### config.mk
export PLATFORM = asap7
export DESIGN_NAME = product_accumulator_flat
export DESIGN_NICKNAME = d
export VERILOG_FILES = /design/src/rtl/booth_pkg.sv /design/src/rtl/product_accumulator_if.sv /design/src/rtl/sat_adder.sv /design/src/rtl/product_accumulator.sv /design/src/flat_wrapper.sv
export SDC_FILE = /design/constraint.sdc
export NUM_CORES = 1
export LEC_CHECK = 0
export ABC_AREA = 1
export ABC_CLOCK_PERIOD_IN_PS = 690
export BUFFER_PORTS_ARGS = -buffer_cell BUFx2_ASAP7_75t_R
export CORE_MARGIN = 1
export CORE_UTILIZATION = 31
export CORNER = TC
export DETAILED_ROUTE_END_ITERATION = 16
export PLACE_DENSITY = 0.49
export REMOVE_ABC_BUFFERS = 1
export SYNTH_ARGS = -nofsm -noshare
export SYNTH_HDL_FRONTEND = slang
export SYNTH_HIERARCHICAL = 1
export SYNTH_MINIMUM_KEEP_SIZE = 0
export SYNTH_SLANG_ARGS = --single-unit
### constraint.sdc
# times in ps, capacitances in fF
create_clock -name clk -period 690 [get_ports clk]
set_input_delay 103.5 -clock clk [delete_from_list [all_inputs] [get_ports clk]]
set_output_delay 103.5 -clock clk [all_outputs]
set_load 2 [all_outputs]
### src/rtl/booth_pkg.sv
// Shared types and constants for the Booth multiplier datapath and its
// product accumulator.
package booth_pkg;

  localparam int PW_DEF = 64;
  localparam int AW_DEF = 72;
  localparam int LW_DEF = 8;

  typedef enum logic [1:0] {
    S_IDLE = 2'd0,
    S_ACC  = 2'd1,
    S_OUT  = 2'd2
  } acc_state_t;

  localparam logic [AW_DEF-1:0] ACC_MAX = {1'b0, {(AW_DEF-1){1'b1}}};
  localparam logic [AW_DEF-1:0] ACC_MIN = {1'b1, {(AW_DEF-1){1'b0}}};

endpackage

### src/rtl/product_accumulator_if.sv
// Product input stream, result output stream and group configuration.
interface product_accumulator_if
  import booth_pkg::*;
#(
  parameter int PW = PW_DEF,
  parameter int AW = AW_DEF,
  parameter int LW = LW_DEF
);

  logic [LW-1:0] cfg_len;
  logic          in_valid;
  logic          in_ready;
  logic [PW-1:0] in_product;
  logic          out_valid;
  logic          out_ready;
  logic [AW-1:0] out_sum;
  logic          out_ovf;
  logic          busy;

  modport master (
    output cfg_len, in_valid, in_product, out_ready,
    input  in_ready, out_valid, out_sum, out_ovf, busy
  );

  modport slave (
    input  cfg_len, in_valid, in_product, out_ready,
    output in_ready, out_valid, out_sum, out_ovf, busy
  );

endinterface

### src/rtl/sat_adder.sv
// Signed adder that clamps to the AW-bit two's-complement range and flags
// when clamping happened.
module sat_adder
  import booth_pkg::*;
#(
  parameter int AW = AW_DEF
) (
  input  logic [AW-1:0] a,
  input  logic [AW-1:0] b,
  output logic [AW-1:0] sum,
  output logic          sat
);

  localparam logic [AW-1:0] MAX = {1'b0, {(AW-1){1'b1}}};
  localparam logic [AW-1:0] MIN = {1'b1, {(AW-1){1'b0}}};

  logic [AW:0] wide;

  always_comb begin
    wide = {a[AW-1], a} + {b[AW-1], b};
    // The two top bits disagree only when the true sum left the AW-bit range.
    sat  = wide[AW] ^ wide[AW-1];
    if (!sat)
      sum = wide[AW-1:0];
    else if (wide[AW])
      sum = MIN;
    else
      sum = MAX;
  end

endmodule

### src/rtl/product_accumulator.sv
// Sums groups of signed products into a saturating accumulator and presents
// each group total on a valid/ready result port.
//
// state  | meaning
// S_IDLE | waiting for the first product of a group
// S_ACC  | group open, accumulating further products
// S_OUT  | group total presented, waiting for out_ready
module product_accumulator
  import booth_pkg::*;
#(
  parameter int PW = PW_DEF,
  parameter int AW = AW_DEF,
  parameter int LW = LW_DEF
) (
  input  logic                   clk,
  input  logic                   rst,
  product_accumulator_if.slave   bus
);

  acc_state_t    state_q;
  acc_state_t    state_d;
  logic [AW-1:0] acc_q;
  logic          ovf_q;
  logic [LW-1:0] rem_q;
  logic [AW-1:0] prod_ext;
  logic [AW-1:0] add_sum;
  logic          add_sat;
  logic          beat;

  assign prod_ext = AW'($signed(bus.in_product));
  assign beat     = bus.in_valid & bus.in_ready;

  sat_adder #(.AW(AW)) u_sat_adder (
    .a   (acc_q),
    .b   (prod_ext),
    .sum (add_sum),
    .sat (add_sat)
  );

  always_ff @(posedge clk or posedge rst) begin
    if (rst)
      state_q <= S_IDLE;
    else
      state_q <= state_d;
  end

  always_comb begin
    state_d = state_q;
    case (state_q)
      S_IDLE: if (beat) state_d = (bus.cfg_len == LW'(1)) ? S_OUT : S_ACC;
      S_ACC:  if (beat && rem_q == LW'(1)) state_d = S_OUT;
      S_OUT:  if (bus.out_ready) state_d = S_IDLE;
      default: state_d = S_IDLE;
    endcase
  end

  // rem_q counts the beats still owed after the current one; loading
  // cfg_len-1 makes a length of 0 wrap to 2^LW-1, i.e. a 2^LW-beat group.
  always_ff @(posedge clk or posedge rst) begin
    if (rst) begin
      acc_q <= '0;
      ovf_q <= 1'b0;
      rem_q <= '0;
    end else if (beat) begin
      if (state_q == S_IDLE) begin
        acc_q <= prod_ext;
        ovf_q <= 1'b0;
        rem_q <= bus.cfg_len - LW'(1);
      end else begin
        acc_q <= add_sum;
        ovf_q <= ovf_q | add_sat;
        rem_q <= rem_q - LW'(1);
      end
    end
  end

  assign bus.in_ready  = (state_q != S_OUT);
  assign bus.out_valid = (state_q == S_OUT);
  assign bus.busy      = (state_q != S_IDLE);
  assign bus.out_sum   = acc_q;
  assign bus.out_ovf   = ovf_q;

endmodule

### src/flat_wrapper.sv
// flat-port wrapper written by rule: the top's interface ports become plain ports
module product_accumulator_flat import booth_pkg::*;
#(
  parameter int PW = PW_DEF,
  parameter int AW = AW_DEF,
  parameter int LW = LW_DEF
)
  (clk, rst, bus_cfg_len, bus_in_valid, bus_in_product, bus_out_ready, bus_in_ready, bus_out_valid, bus_out_sum, bus_out_ovf, bus_busy);
  product_accumulator_if #(.PW(PW), .AW(AW), .LW(LW)) bus_i ();
  input  logic clk;
  input  logic rst;
  input wire logic [$bits(bus_i.cfg_len)-1:0] bus_cfg_len;
  input wire logic [$bits(bus_i.in_valid)-1:0] bus_in_valid;
  input wire logic [$bits(bus_i.in_product)-1:0] bus_in_product;
  input wire logic [$bits(bus_i.out_ready)-1:0] bus_out_ready;
  output wire logic [$bits(bus_i.in_ready)-1:0] bus_in_ready;
  output wire logic [$bits(bus_i.out_valid)-1:0] bus_out_valid;
  output wire logic [$bits(bus_i.out_sum)-1:0] bus_out_sum;
  output wire logic [$bits(bus_i.out_ovf)-1:0] bus_out_ovf;
  output wire logic [$bits(bus_i.busy)-1:0] bus_busy;
  assign bus_i.cfg_len = bus_cfg_len;
  assign bus_i.in_valid = bus_in_valid;
  assign bus_i.in_product = bus_in_product;
  assign bus_i.out_ready = bus_out_ready;
  assign bus_in_ready = bus_i.in_ready;
  assign bus_out_valid = bus_i.out_valid;
  assign bus_out_sum = bus_i.out_sum;
  assign bus_out_ovf = bus_i.out_ovf;
  assign bus_busy = bus_i.busy;
  product_accumulator #(.PW(PW), .AW(AW), .LW(LW)) u_core (.clk(clk), .rst(rst), .bus(bus_i));
endmodule
==> results of run 1 <==
==> report_power, final <==
group / total [mW] / switching [mW] / internal, mW
clock network: 0.116 / 0.0650 / 0.0506
registers: 0.283 / 0.0268 / 0.257
logic: 2.18 / 1.15 / 1.03
total: 2.58 / 1.25 / 1.34
==> state kept, by name, summed over array words and instances (netlist names) <==
register            flops
u_core/bus.out_ovf      1
u_core/state_q          2
u_core/rem_q            8
u_core/bus.out_sum     72
==> Yosys cell counts <==
cell and n:
NOR2x1 64, AND3x1 9, AND2x4 2, INVx5 1
OR4x1 3, BUFx2 35, OA211x2 1, OAI22x1 3
XNOR2x1 9, AO22x1 1, XNOR2x2 13, OA21x2 164
NOR3x1 2, OAI21x1 149, BUFx6f 7, AO21x2 64
NAND3x1 4, FAx1 2, AOI221x1 1, AO221x1 1
BUFx3 4, NAND2x2 5, AND2x2 199, DFFASRHQNx1 83
NAND2x1 97, AO21x1 160, OR2x2 4, AOI21x1 111
NOR2x2 4, INVx2 7, AND4x1 2, MAJx2 1
INVx1 249, OR3x1 7, BUFx12f 1, XOR2x1 4
XOR2x2 92, TIEHIx1 1
==> stage by stage <==
stage	setup TNS (ps)	utilization (%)	power [mW]	hold slack, ps
floorplan	-2348	-	2.16	59.3
global placement	0	34.5	2.48	61.9
detailed placement	0	34.5	2.48	62.3
CTS	0	35.1	2.61	55.6
global route	0	35.1	2.71	53.0
finish	0	35.1	2.58	55.1
==> worst max-delay path, cell delays in order, from the launching register on <==
cell	delay (ps)
DFFASRHQNx1	58
INVx1	33
XNOR2x2	52
NOR2x2	14
NAND2x1	14
INVx1	13
AOI21x1	15
OAI21x1	22
AOI21x1	18
OAI21x1	25
AOI21x1	21
OAI21x1	24
AOI21x1	16
FAx1	66
AND2x2	40
INVx1	36
BUFx3	45
OAI21x1	16
OA21x2	25
OA21x2	19
AO21x2	26
==> worst min-delay path by stage <==
stage	depth (start not counted)	slack (ps)	startpoint	end
after floorplan	1	59	u_core/rem_q[3]$_DFFE_PP0P_	u_core/rem_q[3]$_DFFE_PP0P_
after detailed placement	1	62	u_core/rem_q[3]$_DFFE_PP0P_	u_core/rem_q[3]$_DFFE_PP0P_
after global placement	1	62	u_core/rem_q[3]$_DFFE_PP0P_	u_core/rem_q[3]$_DFFE_PP0P_
after CTS	2	56	rst	u_core/rem_q[4]$_DFFE_PP0P_
final	2	55	rst	u_core/rem_q[4]$_DFFE_PP0P_
after global routing	2	53	rst	u_core/rem_q[4]$_DFFE_PP0P_
==> routing by layer <==
| metal | vias up | GRT usage, % | wire (µm) |
|---|---|---|---|
| M1 | 5404 | - | - |
| M2 | 7582 | 19.6 | 1900 |
| M3 | 451 | 18.9 | 2400 |
| M4 | 114 | 2.25 | 274 |
| M5 | 0 | 2.89 | 211 |
| M6 | 0 | 0 | 0 |
| M7 | - | 0 | 0 |
==> final cells by class <==
cell class	instances	area (µm²)
repair buffers	162	12.3
multi-input cells	1178	125
clock inverters	7	1.33
flip-flops and latches	83	31.5
inverters	257	11.4
fillers	2816	354
well taps	172	5.02
tie cells	83	3.63
clock buffers	9	1.57
==> cell families (layout without fill, tap and decap cells) <==
| group | after synthesis | after routing | share of synthesized area, % |
|---|---|---|---|
| AO/OA/AOI/OAI | 655 | 655 | 40.0 |
| XOR/XNOR | 118 | 118 | 11.1 |
| adder cells (fa/ha/maj) | 3 | 3 | 0.314 |
| buffers and inverters | 304 | 435 | 9.08 |
| flip-flops | 83 | 83 | 18.3 |
| other | 1 | 83 | 0.0255 |
| AND/OR/NAND/NOR | 402 | 402 | 21.2 |
==> impl_metrics.py, run 1 <==
metrics = {
    "status": {
        "status": "completed",
    },
    "timing": {
        "hold_viol": 0,
        "drv_slew": 0,
        "setup-violations-final": 0,
        "max_freq_mhz": 1630,
        "min_period_ps": 615,
        "worst_pin_slew_ps": 257,
        "fin_ws_ps": 75.4,
        "finClkSkew_ps": 4.93,
        "min_period_over_period_pct": 89.1,
        "rsz0062_at_grt": "no",
        "maxSlewHeadroom_pct": 19.7,
    },
    "placement": {
        "place_ws_ps": 43.3,
        "placed_area_um2": 188,
        "dp_cells": 1935,
        "io_buffers": 151,
        "hpwl_um": 3900,
        "finalWeightedCongestion": 0.587,
    },
    "clocking": {
        "clk_pin_slew_ps": 20,
        "cts_buffers": 9,
        "cts.repair.resized": 0,
        "cts_sinks": 83,
        "cts_tree": "built",
        "cts_setup_buffers": 0,
        "clockRootBuffer": "BUFx8",
        "htree_num_levels": 3,
        "ctsHoldBuffers": 0,
        "clock_latency_ps": 61,
        "clk_path_buf_depth": 2,
    },
    "critical_path": {
        "reg2reg_from": "u_core/bus.out_sum[5]$_DFFE_PP0P_",
        "path_class": "reg -> reg",
        "crit_path_max_fanout": 9,
        "worstPathArrival_ps": 668,
        "cp-startpoint": "u_core/bus.out_sum[5]$_DFFE_PP0P_",
        "r2r_setup_slack_ps": 75,
        "rr_worst_depth": 20,
        "crit_end": "u_core/bus.out_sum[61]$_DFFE_PP0P_",
        "startpoint_type": "register",
        "cp.required_ps": 743,
        "end_kind": "register",
        "r2r-end": "u_core/bus.out_sum[61]$_DFFE_PP0P_",
    },
    "detailed_routing": {
        "drc": 0,
        "routed_wl_um": 4780,
        "drtPass1Iterations": 4,
        "num_vias": 13600,
        "drtIter0Drc": 225,
        "final_antenna_net_count": 0,
        "post_drt_wl_per_cell_um": 2.45,
        "viasPerCell": 6.95,
    },
    "cells_and_area": {
        "fin_cells": 1951,
        "drive_gt1_share_pct": 41.4,
        "final_common_cell": "INVx1",
        "design_area_um2": 191,
        "final_nets": 1852,
        "area_delta_synth_final_pct": 11.4,
        "diodes": 0,
        "final_cell_mix": "INVx1 (247), AND2x2 (199), OA21x2 (164)",
    },
    "floorplanning": {
        "start_util_pct": 31.5,
        "core-area_um2": 545,
        "dieArea_um2": 652,
        "die_x_um": 25.5,
        "die_h_um": 25.5,
        "rows": 86,
        "pin_count": 152,
    },
    "global_routing": {
        "grt_max_degree": 80,
        "track_usage_pct": 9.01,
        "grt-ovfl-total": 0,
        "grt_pass1_vias": 12800,
        "grt_pass1_wl_um": 7220,
    },
    "synth": {
        "synthesis.area_um2": 172,
        "netlist_instances": 1566,
        "yosysTopAreaCellShare_pct": 18.3,
        "synth_warnings": 34,
        "synth.area.top_cells": "DFFASRHQNx1 (18%), AND2x2 (10%), OAI21x1 (10%)",
        "synth_top_area_cell": "DFFASRHQNx1",
        "ys_seq_area_share_pct": 18.3,
        "synth_cell_types": 38,
        "synth-seq-cells": 83,
        "syn_area_per_cell_um2": 0.110,
    },
    "job": {
        "maxCapViolations": 0,
    },
    "power_and_ir_drop": {
        "power.leakage_nw": 143,
        "vdd_drop_max_mv": 3.83,
        "power.density_nw_per_um2": 13500,
    },
    "worst_hold_path": {
        "hp-class": "in -> async",
    },
}
No activity file was read; power rests on OpenSTA's default activity.
==> inputs of run 2 (changes only) <==
Settings changed: REMOVE_ABC_BUFFERS 1 to default, SLEW_MARGIN from default to 25.
==> run 2 against run 1 <==
Worst hold slack improved by 7.8 ps. Sequential power about the same. Sequential share of layout area about the same. Critical path depth decreased by 1.
==> impl_metrics.py, run 2 (synthesis gave the netlist of run 1 again) <==
metrics = {
    "detailed_routing": {
        "drtIter0Drc": 147,
        "num_vias": 13600,
        "viasPerCell": 6.99,
        "drtPass1Iterations": 4,
        "post_drt_wl_per_cell_um": 2.43,
        "routed-wl-m3_um": 2390,
        "drc": 0,
        "m4WireLength_um": 290,
        "routed_wl_um": 4740,
        "m2_length_um": 1940,
        "final_antenna_net_count": 0,
    },
    "status": {
        "status": "completed",
    },
    "critical_path": {
        "path_class": "reg -> reg",
        "cp.required_ps": 744,
        "path_cells": "INVx1 -> XNOR2x2 -> NOR2x1 -> NAND2x1 -> INVx1 -> AOI21x1 -> OAI21x1 -> AOI21x1 -> OAI21x1 -> AOI21x1 -> OAI21x1 -> AOI21x1 -> FAx1 -> AND2x2 -> BUFx3 -> AO21x2 -> OA21x2 -> OA21x2 -> AO21x2",
        "worstPathArrival_ps": 675,
        "critPathSlowestCell": "FAx1",
        "startpoint_type": "register",
        "end_kind": "register",
        "crit_path_max_fanout": 46,
        "critPathMaxStageDelay_ps": 67,
        "path_common_cell": "AOI21x1",
    },
    "placement": {
        "place_ws_ps": 39.1,
        "finalWeightedCongestion": 0.590,
        "io_buffers": 151,
        "hpwl_um": 3860,
        "placed_area_um2": 188,
    },
    "global_routing": {
        "grt_max_degree": 80,
        "grt-ovfl-total": 0,
        "track_usage_pct": 8.93,
        "grt_pass1_vias": 12800,
        "grt_pass1_wl_um": 7200,
    },
    "cells_and_area": {
        "final_nets": 1853,
        "diodes": 0,
        "final_cell_mix": "INVx1 (247), AND2x2 (199), OA21x2 (164)",
        "design_area_um2": 191,
        "final_common_cell": "INVx1",
        "fillCellCount": 2856,
        "area_delta_synth_final_pct": 11.5,
        "drive_gt1_share_pct": 41.5,
        "largest_reg_flops": 72,
    },
    "job": {
        "maxCapViolations": 0,
    },
    "clocking": {
        "cts_tree": "built",
        "cts_sinks": 83,
        "clk_path_buf_depth": 2,
        "ctsHoldBuffers": 0,
        "cts.repair.resized": 0,
        "clk_pin_slew_ps": 19,
        "cts_setup_buffers": 0,
        "htree_num_levels": 3,
        "clockRootBuffer": "BUFx8",
        "cts_buffers": 9,
        "clock_latency_ps": 61,
    },
    "floorplanning": {
        "start_util_pct": 31.5,
        "die_x_um": 25.5,
        "pin_count": 152,
        "core-area_um2": 545,
        "dieArea_um2": 652,
        "die_h_um": 25.5,
        "rows": 86,
    },
    "timing": {
        "worst_pin_slew_ps": 203,
        "final.setup.tns_ps": 0,
        "setup-violations-final": 0,
        "hold_viol": 0,
        "rsz0062_at_grt": "no",
        "min_period_over_period_pct": 90.0,
        "maxSlewHeadroom_pct": 36.5,
        "min_period_ps": 621,
        "fin_ws_ps": 68.7,
        "drv_slew": 0,
        "finClkSkew_ps": 4.39,
        "max_freq_mhz": 1610,
    },
    "power_and_ir_drop": {
        "vdd_drop_max_mv": 5.22,
        "power.density_nw_per_um2": 13600,
        "power.leakage_nw": 145,
    },
    "worst_hold_path": {
        "hp-class": "in -> reg",
    },
}
-- run 2: cell types whose count changed in the layout (fill, tap and decap cells not counted) --
cell and change:
BUFx6f -2, INVx3 +2, CKINVDCx5p33 -3, INVx5 +1
INVx4 -3, BUFx10 +3, BUFx16f +2, BUFx3 +1
-- run 2: final timing paths --
path	start	endpoint	slack, ps	depth (start not counted)
worst max-delay path	u_core/bus.out_sum[3]$_DFFE_PP0P_	u_core/bus.out_sum[40]$_DFFE_PP0P_	69	19
worst min-delay path	bus_in_valid	u_core/state_q[0]$_DFFE_PP0P_	63	2
worst max register to register	u_core/bus.out_sum[3]$_DFFE_PP0P_	u_core/bus.out_sum[40]$_DFFE_PP0P_	69	19
worst min register to register	u_core/rem_q[3]$_DFFE_PP0P_	u_core/rem_q[3]$_DFFE_PP0P_	63	1
max in group asynchronous	rst	u_core/bus.out_sum[41]$_DFFE_PP0P_	498	3
min in group asynchronous	rst	u_core/state_q[1]$_DFFE_PP0P_	66	2
-- run 2: critical path, delay by kind of cell (launching register included) --
family	cells	cell delay (ps)
compound gates	11	252
buf+inv	3	94
simple gates	3	71
fa+ha+maj	1	67
flops	1	57
xor+xnor	1	50
-- run 2: layout make-up --
class,instances,area (µm²),area share (%)
timing repair buffer,163,12.7,6.64
tie,83,3.63,1.90
multi-input combinational,1178,125,65.1
tap,172,5.02,2.62
inverter,257,11.4,5.98
clock buffer,12,2.19,1.14
sequential,83,31.5,16.4
clock inverter,4,0.350,0.183
-- run 2: report_power, final --
part	switching (mW)	internal, mW	total (mW)
logic	1.15	1.04	2.19
registers	0.0267	0.257	0.284
clock network	0.0589	0.0654	0.124
-- run 2: per-stage QoR --
step / power, mW / std cells / utilization (%) / hold slack, ps
final: 2.60 / 1952 / 35.1 / 62.8
after global routing: 2.73 / 1952 / 35.1 / 57.9
after floorplan: 2.17 / 1648 / - / 59.2
after CTS: 2.61 / 1950 / 35.0 / 58.0
after global placement: 2.47 / 1934 / 34.5 / 62.3
after detailed placement: 2.48 / 1934 / 34.5 / 62.8
-- run 2: routing by layer --
metal  part of all wire, %  GRT usage, %
M6                       0             0
M5                     2.5          1.72
M2                      41          20.2
M7                       0             0
M3                      50          18.8
M4                     6.1          2.49
==> inputs of run 3 (changes only) <==
Settings changed: REMOVE_ABC_BUFFERS from default to 1.
==> run 3 against run 2 <==
Sequential share of layout area decreased by 0.086 points. Non-clock buffer count increased by 3. Register-to-register slack improved by 9 ps. Clock power decreased by 6%. Final area increased by 0.53%. Setup slack improved by 8.8 ps. Global-route usage increased by 0.076 points.
==> impl_metrics.py, run 3 (synthesis gave the netlist of run 1 again) <==
metrics = {
    "status": {
        "status": "completed",
    },
    "detailed_routing": {
        "routed_wl_um": 4790,
        "drtIter0Drc": 205,
        "drtPass1Iterations": 4,
        "final_antenna_net_count": 0,
        "post_drt_wl_per_cell_um": 2.45,
        "num_vias": 13600,
        "drc": 0,
        "viasPerCell": 6.96,
    },
    "floorplanning": {
        "core-area_um2": 545,
        "die_x_um": 25.5,
        "pin_count": 152,
        "start_util_pct": 31.5,
        "dieArea_um2": 652,
        "die_h_um": 25.5,
        "rows": 86,
    },
    "timing": {
        "hold_viol": 0,
        "final.setup.tns_ps": 0,
        "min_period_ps": 613,
        "worst_pin_slew_ps": 198,
        "hold_ws_ps": 55.4,
        "max_freq_mhz": 1630,
        "maxSlewHeadroom_pct": 38.1,
        "fin_ws_ps": 77.4,
        "finClkSkew_ps": 4.97,
        "min_period_over_period_pct": 88.8,
        "drv_slew": 0,
        "rsz0062_at_grt": "no",
        "setup-violations-final": 0,
    },
    "critical_path": {
        "reg2reg_from": "u_core/bus.out_sum[5]$_DFFE_PP0P_",
        "rr_worst_depth": 20,
        "startpoint_type": "register",
        "crit_path_max_fanout": 9,
        "r2r-end": "u_core/bus.out_sum[61]$_DFFE_PP0P_",
        "path_class": "reg -> reg",
        "critPathMaxStageDelay_ps": 65,
        "r2r_setup_slack_ps": 77,
        "cp.required_ps": 744,
        "end_kind": "register",
        "path_cells": "INVx1 -> XNOR2x2 -> NOR2x2 -> NAND2x1 -> INVx1 -> AOI21x1 -> OAI21x1 -> AOI21x1 -> OAI21x1 -> AOI21x1 -> OAI21x1 -> AOI21x1 -> FAx1 -> AND2x2 -> INVx1 -> BUFx3 -> OAI21x1 -> OA21x2 -> OA21x2 -> AO21x2",
        "worstPathArrival_ps": 667,
        "cp.buffers_inverters": 4,
        "critPathSlowestCell": "FAx1",
        "cp_top_family": "compound AO/OA/AOI/OAI gates",
        "cp.depth": 20,
    },
    "power_and_ir_drop": {
        "seq_power_share_pct": 10.9,
        "power.leakage_nw": 145,
        "combPwrFrac_pct": 84.6,
        "switching_share_pct": 48.1,
        "power.density_nw_per_um2": 13500,
        "clkPwrFrac_pct": 4.5,
        "vdd_drop_max_mv": 3.86,
        "p_sw_mw": 1.25,
        "intPower_mw": 1.35,
    },
    "cells_and_area": {
        "post-route-util_pct": 35.3,
        "final_common_cell": "INVx1",
        "final_nets": 1856,
        "area_delta_synth_final_pct": 12.1,
        "largest_reg_flops": 72,
        "final_cell_mix": "INVx1 (247), AND2x2 (199), OA21x2 (164)",
        "drive_gt1_share_pct": 41.6,
        "diodes": 0,
        "design_area_um2": 192,
        "fillCellCount": 2816,
    },
    "placement": {
        "io_buffers": 151,
        "hpwl_um": 3900,
        "finalWeightedCongestion": 0.587,
        "placed_area_um2": 188,
        "place_ws_ps": 43.3,
    },
    "clocking": {
        "clockRootBuffer": "BUFx8",
        "cts.repair.resized": 0,
        "clk_pin_slew_ps": 20,
        "ctsHoldBuffers": 0,
        "cts_buffers": 9,
        "cts_sinks": 83,
        "htree_num_levels": 3,
        "cts_tree": "built",
        "clock_latency_ps": 61,
        "clk_path_buf_depth": 2,
        "cts_setup_buffers": 0,
    },
    "worst_hold_path": {
        "hp-class": "in -> async",
    },
    "global_routing": {
        "track_usage_pct": 9.01,
        "grt_pass1_wl_um": 7220,
        "grt_pass1_vias": 12800,
        "grt_max_degree": 80,
        "grt-ovfl-total": 0,
    },
    "job": {
        "maxCapViolations": 0,
    },
}
## run 3: worst reg2reg max path: cells and delay by family (launching register included)
family | cells | stage delay [ps]
compound gates | 11 | 233
simple gates | 3 | 68
buf+inv | 4 | 129
fa+ha+maj | 1 | 65
flops | 1 | 58
xor+xnor | 1 | 53
## run 3: worst max-delay path by stage
stage,startpoint,to,slack [ps]
global placement,bus_in_product[4],u_core/bus.out_sum[55]$_DFFE_PP0P_,45
detailed placement,bus_in_product[5],u_core/bus.out_sum[55]$_DFFE_PP0P_,43
global route,u_core/bus.out_sum[5]$_DFFE_PP0P_,u_core/bus.out_sum[61]$_DFFE_PP0P_,47
CTS,u_core/bus.out_sum[5]$_DFFE_PP0P_,u_core/bus.out_sum[61]$_DFFE_PP0P_,75
finish,u_core/bus.out_sum[5]$_DFFE_PP0P_,u_core/bus.out_sum[61]$_DFFE_PP0P_,77
floorplan,bus_in_product[8],u_core/bus.out_sum[45]$_DFFE_PP0P_,-50
## run 3: area by class of cell
type,count,area (µm²),share of cell area (%)
clock inverter,7,1.33,0.690
inverter,257,11.4,5.95
sequential,83,31.5,16.4
tap,172,5.02,2.61
tie,83,3.63,1.89
multi-input combinational,1178,125,64.8
clock buffer,9,1.57,0.818
timing repair buffer,166,13.3,6.93
## run 3: routing by layer
layer	track usage [%]	wire, µm
M2	19.6	1890
M3	18.9	2410
M4	2.25	287
M5	2.89	205
M6	0	0
M7	0	0
## run 3: stage by stage
| stage | total power [mW] | cells |
|---|---|---|
| after floorplan | 2.16 | 1601 |
| after global placement | 2.48 | 1935 |
| after detailed placement | 2.48 | 1935 |
| after CTS | 2.61 | 1951 |
| after global routing | 2.72 | 1955 |
| final | 2.60 | 1955 |
## run 3: power groups by stage
stage	combinational, mW	clock, mW	sequential (mW)
finish	2.20	0.116	0.283
global route	2.31	0.125	0.287
CTS	2.20	0.120	0.284
detailed placement	2.19	0	0.288
global placement	2.19	0	0.288
floorplan	1.87	0	0.285
